`config.mk`:
```
export PLATFORM = asap7
export DESIGN_NAME = game_screen_sequencer
export DESIGN_NICKNAME = d
export VERILOG_FILES = /design/src/rtl/game_screen_sequencer.sv
export SDC_FILE = /design/constraint.sdc
export NUM_CORES = 1
export LEC_CHECK = 0
export BUFFER_PORTS_ARGS = -buffer_cell BUFx2_ASAP7_75t_R
export CAP_MARGIN = 20
export CORE_MARGIN = 0.75
export CORE_UTILIZATION = 30
export CORNER = TC
export DETAILED_ROUTE_END_ITERATION = 16
export PLACE_DENSITY = 0.54
export RECOVER_POWER = 100
export SYNTH_ARGS = -nofsm -noshare
export SYNTH_HDL_FRONTEND = slang
export SYNTH_SLANG_ARGS = --single-unit
```
`constraint.sdc`:
```
# times in ps, capacitances in fF
create_clock -name clk -period 940 [get_ports clk]
set_input_delay 0 -clock clk [delete_from_list [all_inputs] [get_ports clk]]
set_output_delay 0 -clock clk [all_outputs]
set_load 5 [all_outputs]
```
`src/rtl/game_screen_sequencer.sv`:
```
// ---------------------------------------------------------------------------
// game_screen_sequencer
//
// Top-level game-flow controller. It steps through the screen sequence
// (clear, start screen, wait for go, clear, maze, play, win/game-over screen,
// wait for go). It issues one draw request at a time to the full-screen
// drawer or to the maze renderer, and it waits for that unit's done. It
// routes the active unit's pixel stream to the VGA adapter, enables player
// movement during play, and keeps saturating win/loss tallies.
//
// Ports
//   clk, resetn                  clock, synchronous active-low reset
//   key_go                       go key (synchronised level, polarity set by
//                                KEY_ACTIVE_LOW)
//   reached_exit, time_up        end-of-game conditions, used only in play
//   scr_done/x/y/colour          full-screen drawer status and pixel stream
//   maze_done/x/y/colour         maze renderer status and pixel stream
//   draw_clear/start/gameover/winner  one-hot screen draw requests
//   draw_maze                    maze render request
//   game_active                  player movement enable
//   vga_x/y/colour/plot          pixel write port to the VGA adapter
//   wins, losses                 saturating 8-bit game tallies
// ---------------------------------------------------------------------------
module game_screen_sequencer #(
  parameter bit KEY_ACTIVE_LOW = 1'b1,
  parameter int GAP_CYCLES     = 2
) (
  input  logic       clk,
  input  logic       resetn,
  input  logic       key_go,
  input  logic       reached_exit,
  input  logic       time_up,
  input  logic       scr_done,
  input  logic [8:0] scr_x,
  input  logic [8:0] scr_y,
  input  logic [2:0] scr_colour,
  input  logic       maze_done,
  input  logic [8:0] maze_x,
  input  logic [8:0] maze_y,
  input  logic [2:0] maze_colour,
  output logic       draw_clear,
  output logic       draw_start,
  output logic       draw_gameover,
  output logic       draw_winner,
  output logic       draw_maze,
  output logic       game_active,
  output logic [8:0] vga_x,
  output logic [8:0] vga_y,
  output logic [2:0] vga_colour,
  output logic       vga_plot,
  output logic [7:0] wins,
  output logic [7:0] losses
);

  typedef enum logic [3:0] {
    S_INIT_GAP   = 4'd0,
    S_CLR0       = 4'd1,
    S_START_DRAW = 4'd2,
    S_START_WAIT = 4'd3,
    S_CLR1       = 4'd4,
    S_MAZE_DRAW  = 4'd5,
    S_PLAY       = 4'd6,
    S_WIN_DRAW   = 4'd7,
    S_OVER_DRAW  = 4'd8,
    S_END_WAIT   = 4'd9,
    S_GAP        = 4'd10
  } state_t;

  localparam logic [3:0] GAP_LAST = 4'(GAP_CYCLES - 1);

  // Tally increment that holds at the top value instead of wrapping.
  function automatic logic [7:0] sat_inc(input logic [7:0] value);
    if (value == 8'hFF) begin
      return value;
    end else begin
      return value + 8'd1;
    end
  endfunction

  state_t     state_r, state_s;
  state_t     ret_r, ret_s;          // state to enter once the gap expires
  logic [3:0] gap_cnt_r;
  logic       armed_r;               // 1 from the second cycle spent in a state
  logic       go_prev_r;
  logic       key_pressed_s;
  logic       go_pulse_s;
  logic       gap_last_s;
  logic       scr_done_ok_s;
  logic       maze_done_ok_s;
  logic       win_inc_s;
  logic       loss_inc_s;
  logic       req_clear_s, req_start_s, req_gameover_s, req_winner_s, req_maze_s;
  logic       active_s;
  logic       draw_clear_r, draw_start_r, draw_gameover_r, draw_winner_r, draw_maze_r;
  logic       game_active_r;
  logic [7:0] wins_r, losses_r;
  logic       scr_req_s;

  assign key_pressed_s = KEY_ACTIVE_LOW ? ~key_go : key_go;
  assign go_pulse_s    = key_pressed_s & ~go_prev_r;
  assign gap_last_s    = (gap_cnt_r == GAP_LAST);
  // A done present on the first request cycle may be left over from the
  // previous draw, so it only counts once the request has been up a cycle.
  assign scr_done_ok_s  = armed_r & scr_done;
  assign maze_done_ok_s = armed_r & maze_done;

  // Next-state selection and single-cycle tally increment events.
  always_comb begin
    state_s    = state_r;
    ret_s      = ret_r;
    win_inc_s  = 1'b0;
    loss_inc_s = 1'b0;
    case (state_r)
      S_INIT_GAP: begin
        if (gap_last_s) state_s = S_CLR0;
        else            state_s = S_INIT_GAP;
      end
      S_GAP: begin
        if (gap_last_s) state_s = ret_r;
        else            state_s = S_GAP;
      end
      S_CLR0: begin
        if (scr_done_ok_s) begin
          state_s = S_GAP;
          ret_s   = S_START_DRAW;
        end else begin
          state_s = S_CLR0;
        end
      end
      S_START_DRAW: begin
        if (scr_done_ok_s) begin
          state_s = S_GAP;
          ret_s   = S_START_WAIT;
        end else begin
          state_s = S_START_DRAW;
        end
      end
      S_START_WAIT: begin
        if (go_pulse_s) begin
          state_s = S_GAP;
          ret_s   = S_CLR1;
        end else begin
          state_s = S_START_WAIT;
        end
      end
      S_CLR1: begin
        if (scr_done_ok_s) begin
          state_s = S_GAP;
          ret_s   = S_MAZE_DRAW;
        end else begin
          state_s = S_CLR1;
        end
      end
      S_MAZE_DRAW: begin
        // Different unit from the screen drawer, so no gap is needed.
        if (maze_done_ok_s) state_s = S_PLAY;
        else                state_s = S_MAZE_DRAW;
      end
      S_PLAY: begin
        // A win takes priority when both end conditions arrive together.
        if (reached_exit) begin
          win_inc_s = 1'b1;
          state_s   = S_GAP;
          ret_s     = S_WIN_DRAW;
        end else if (time_up) begin
          loss_inc_s = 1'b1;
          state_s    = S_GAP;
          ret_s      = S_OVER_DRAW;
        end else begin
          state_s = S_PLAY;
        end
      end
      S_WIN_DRAW: begin
        if (scr_done_ok_s) begin
          state_s = S_GAP;
          ret_s   = S_END_WAIT;
        end else begin
          state_s = S_WIN_DRAW;
        end
      end
      S_OVER_DRAW: begin
        if (scr_done_ok_s) begin
          state_s = S_GAP;
          ret_s   = S_END_WAIT;
        end else begin
          state_s = S_OVER_DRAW;
        end
      end
      S_END_WAIT: begin
        if (go_pulse_s) begin
          state_s = S_GAP;
          ret_s   = S_CLR0;
        end else begin
          state_s = S_END_WAIT;
        end
      end
      default: begin
        state_s = S_INIT_GAP;
        ret_s   = S_INIT_GAP;
      end
    endcase
  end

  // Request/enable decode from the next state so the registered outputs line
  // up with the state register.
  always_comb begin
    req_clear_s    = (state_s == S_CLR0) || (state_s == S_CLR1);
    req_start_s    = (state_s == S_START_DRAW);
    req_gameover_s = (state_s == S_OVER_DRAW);
    req_winner_s   = (state_s == S_WIN_DRAW);
    req_maze_s     = (state_s == S_MAZE_DRAW);
    active_s       = (state_s == S_PLAY);
  end

  // State, gap counter, go-edge detector, registered outputs and tallies.
  always_ff @(posedge clk) begin
    if (!resetn) begin
      state_r         <= S_INIT_GAP;
      ret_r           <= S_INIT_GAP;
      gap_cnt_r       <= 4'd0;
      armed_r         <= 1'b0;
      go_prev_r       <= 1'b0;
      draw_clear_r    <= 1'b0;
      draw_start_r    <= 1'b0;
      draw_gameover_r <= 1'b0;
      draw_winner_r   <= 1'b0;
      draw_maze_r     <= 1'b0;
      game_active_r   <= 1'b0;
      wins_r          <= 8'd0;
      losses_r        <= 8'd0;
    end else begin
      state_r   <= state_s;
      ret_r     <= ret_s;
      armed_r   <= (state_s == state_r);
      go_prev_r <= key_pressed_s;
      // The counter restarts on every entry into a gap-type state.
      if (((state_s == S_GAP) || (state_s == S_INIT_GAP)) && (state_s == state_r)) begin
        gap_cnt_r <= gap_cnt_r + 4'd1;
      end else begin
        gap_cnt_r <= 4'd0;
      end
      draw_clear_r    <= req_clear_s;
      draw_start_r    <= req_start_s;
      draw_gameover_r <= req_gameover_s;
      draw_winner_r   <= req_winner_s;
      draw_maze_r     <= req_maze_s;
      game_active_r   <= active_s;
      if (win_inc_s) begin
        wins_r <= sat_inc(wins_r);
      end else begin
        wins_r <= wins_r;
      end
      if (loss_inc_s) begin
        losses_r <= sat_inc(losses_r);
      end else begin
        losses_r <= losses_r;
      end
    end
  end

  assign scr_req_s = draw_clear_r | draw_start_r | draw_gameover_r | draw_winner_r;

  // Pixel mux: route the unit currently holding a request to the VGA port.
  always_comb begin
    vga_x      = 9'd0;
    vga_y      = 9'd0;
    vga_colour = 3'd0;
    vga_plot   = 1'b0;
    if (scr_req_s) begin
      vga_x      = scr_x;
      vga_y      = scr_y;
      vga_colour = scr_colour;
      vga_plot   = ~scr_done;
    end else if (draw_maze_r) begin
      vga_x      = maze_x;
      vga_y      = maze_y;
      vga_colour = maze_colour;
      vga_plot   = ~maze_done;
    end else begin
      vga_plot   = 1'b0;
    end
  end

  assign draw_clear    = draw_clear_r;
  assign draw_start    = draw_start_r;
  assign draw_gameover = draw_gameover_r;
  assign draw_winner   = draw_winner_r;
  assign draw_maze     = draw_maze_r;
  assign game_active   = game_active_r;
  assign wins          = wins_r;
  assign losses        = losses_r;

endmodule

```
==> out/results.tsv <==
stage	metric	value	unit
floorplan	# rows	39	
global_routing	vias in the first global route	2648	
floorplan	core area	111.5	sq um
synthesis	largest area contributor in the netlist	DFFHQNx1	
clocking	clk sinks	36	
synthesis	ys flop type	DFFHQNx1	
global_routing	largest net degree at the start of global routing	25	
synthesis	Yosys warning total	1	
synthesis	Distinct cells, synth	34	
setup_path	max incr delay on CP	120	ps
synthesis	Syn Std Cell Area	33.72	sq um
sta	Slew Limit Fails	0	
setup_path	crit-path leading delay family	simple AND/OR/NAND/NOR gates	
final_layout	proportion of layout cells with a drive suffix above 1	40.63	%
sta	Fin Setup TNS	0	ps
placement	gpl congestion	0.5331	
outcome	status	complete, no violations	
placement	Detail Placement HPWL	574.5	um
sta	Slew @ Worst Pin	177.1	ps
clocking	CTS H-tree depth	2	
global_routing	GRT overflow	0	
floorplan	I/O Pins	93	
synthesis	Seq/Total Area, Yosys	31.13	%
synthesis	register bit total from synthesis	36	
setup_path	Slowest cell on crit path	DFFHQNx1	
floorplan	Initial Util	30.26	%
routing	drt drc	0	
final_layout	# diodes	0	
sta	Fin. Hold Viols	0	
setup_path	startpoint types	flip-flop	
sta	period utilization	43.21	%
routing	ANT nets after route	0	
clocking	clock latency on the worst-skew pair	53	ps
setup_path	CP endpoint kind	flip-flop	
setup_path	WP buf/inv	0	
floorplan	Die Area	146.5	sq um
setup_path	Most Frequent Cell on Critical Path	AND4x1	
power	Pwr Density	4146	mW/mm^2
final_layout	P&R area growth vs syn	24.51	%
setup_path	worst-path cell chain	NAND2x1 -> OR4x1 -> OA21x2 -> AND4x1 -> XNOR2x1 -> AND4x1 -> AND4x2	
synthesis	post-synth top area share	31.13	%
routing	DRT iter0 DRCs	38	
power	Leak	41.32	nW
synthesis	ys async rst share	0	%
clocking	CTS tree	built	
power	worst vdd ir	2.094	mV
clocking	Post-CTS Hold Fix Bufs	5	
floorplan	DIE WIDTH	12.10	um
placement	# port buffers	92	
clocking	maximum clock path buffer count	2	
synthesis	Synth Net Count	341	
synthesis	Post-Syn Instances	292	
sta	final setup margin	533.8	ps
sta	Highest Clock Rate	2.462	GHz
global_routing	first-pass GRT wire length	1212	um
clocking	clock root cell	BUFx2	
hold_path	Hold Path Class	in -> reg	
floorplan	Die Height	12.10	um
sta	final setup violation count	0	
setup_path	Arr. time, crit path	448	ps
routing	final WL	751	um
synthesis	ranking of synthesized cells by area	DFFHQNx1 (31%), AND3x1 (11%), AO21x1 (6.2%)	
routing	wire per inst	1.643	um
clocking	post-CTS setup buffer count	0	
setup_path	critical path class	reg -> reg	
clocking	clock-pin transition on the worst setup and hold timing paths	36	ps
synthesis	synthesized area per cell	0.1155	sq um
final_layout	final net count	427	
job	Max Cap Viol	0	
placement	Placement Setup Slack	533.5	ps
setup_path	CP Max Fanout	22	
sta	Max Clock Skew	5.646	ps
clocking	Gates resized, CTS repair	0	
clocking	TritonCTS Buffers	5	
routing	routed via count	2759	
sta	min cycle time layout	406.2	ps
global_routing	total track usage	6.080	%
sta	Rel. slew slack	44.66	%
routing	Pre-Repair DR Iteration Count	2	
sta	unrepaired setup endpoints after global routing	no	
setup_path	Worst Path Required	982	ps
routing	Via density	6.037	
==> registers in the layout, indices dropped and copies added, names as in the netlist, 4 cells and up <==
name / flops
state_r: 4
losses: 8
wins: 8
gap_cnt_r: 4
ret_r: 4
==> Yosys cell counts, types with 8 or more instances <==
cell type,number
INVx1,45
AND3x1,41
XNOR2x2,8
AO21x1,24
BUFx2,9
AND2x2,17
OR3x1,13
NAND2x1,15
OR4x1,13
DFFHQNx1,36
AND4x1,11
==> worst paths after layout <==
path,from,to,slack (ps),cells after the start
hold / removal,reached_exit,wins[0]$_SDFFE_PN0P_,5,3
setup / recovery,state_r[3]$_SDFF_PN0_,gap_cnt_r[2]$_SDFF_PN0_,534,7
setup reg to reg,state_r[3]$_SDFF_PN0_,gap_cnt_r[2]$_SDFF_PN0_,534,7
hold reg to reg,ret_r[0]$_SDFFE_PN0P_,ret_r[0]$_SDFFE_PN0P_,66,2
==> tightest hold or removal path, cell delays in order <==
cell and delay [ps]:
BUFx2 20, AND2x2 25, OA211x2 31
==> cells by family (layout without fill, tap and decap cells) <==
| logic type | Yosys count | count (layout) | share of synthesized area (%) |
|---|---|---|---|
| xor gates and xnor gates | 13 | 13 | 6.269 |
| DFF | 36 | 36 | 31.13 |
| AOI/OAI and AO/OA | 50 | 50 | 15.35 |
| and+or+nand+nor | 129 | 129 | 35.45 |
| buffers and inverters | 64 | 151 | 11.80 |
==> routing by layer <==
| layer | vias up | GRT usage [%] | wire length, um |
|---|---|---|---|
| M7 | - | 0 | 0 |
| M6 | 0 | 0 | 0 |
| M5 | 0 | 1.176 | 10 |
| M4 | 14 | 2.730 | 89 |
| M3 | 128 | 11.39 | 330 |
| M2 | 1446 | 14.43 | 319 |
| M1 | 1171 | - | - |
==> where the power goes <==
group,total [mW],switching (mW),internal (mW)
sequential,0.0608,0.00703,0.0538
combinational,0.0813,0.0464,0.0349
clock,0.0319,0.0157,0.0162
total,0.174,0.0692,0.105
==> placed cells by master, fill, tap and decap left out, types with 8 or more instances in the layout <==
cell and instances:
AND2x2 17, AND3x1 41, AND4x1 11, AO21x1 24
BUFx2 102, DFFHQNx1 36, INVx1 45, NAND2x1 15
OR3x1 13, OR4x1 14, XNOR2x2 8
==> final cells by class <==
| cell class | instances | area [sq um] |
|---|---|---|
| Sequential cell | 36 | 10.50 |
| Inverter | 46 | 2.027 |
| Multi-Input combinational cell | 192 | 19.23 |
| Fill cell | 562 | 69.46 |
| Clock buffer | 8 | 0.8894 |
| Timing Repair Buffer | 97 | 7.071 |
| Tap cell | 78 | 2.274 |
==> stage by stage <==
stage / area (sq um) / power, mW / util [%] / hold slack [ps] / cells
after floorplan: 33.72 / 0.1331 / - / 12.97 / 292
after global placement: 40.75 / 0.1446 / 36.56 / 34.67 / 444
after detailed placement: 40.75 / 0.1445 / 36.56 / 33.96 / 444
after CTS: 42.01 / 0.1754 / 37.69 / 2.958 / 457
after global routing: 41.99 / 0.1805 / 37.68 / 1.162 / 457
final: 41.99 / 0.1741 / 37.68 / 4.568 / 457
(Power assumes the default switching activity.)
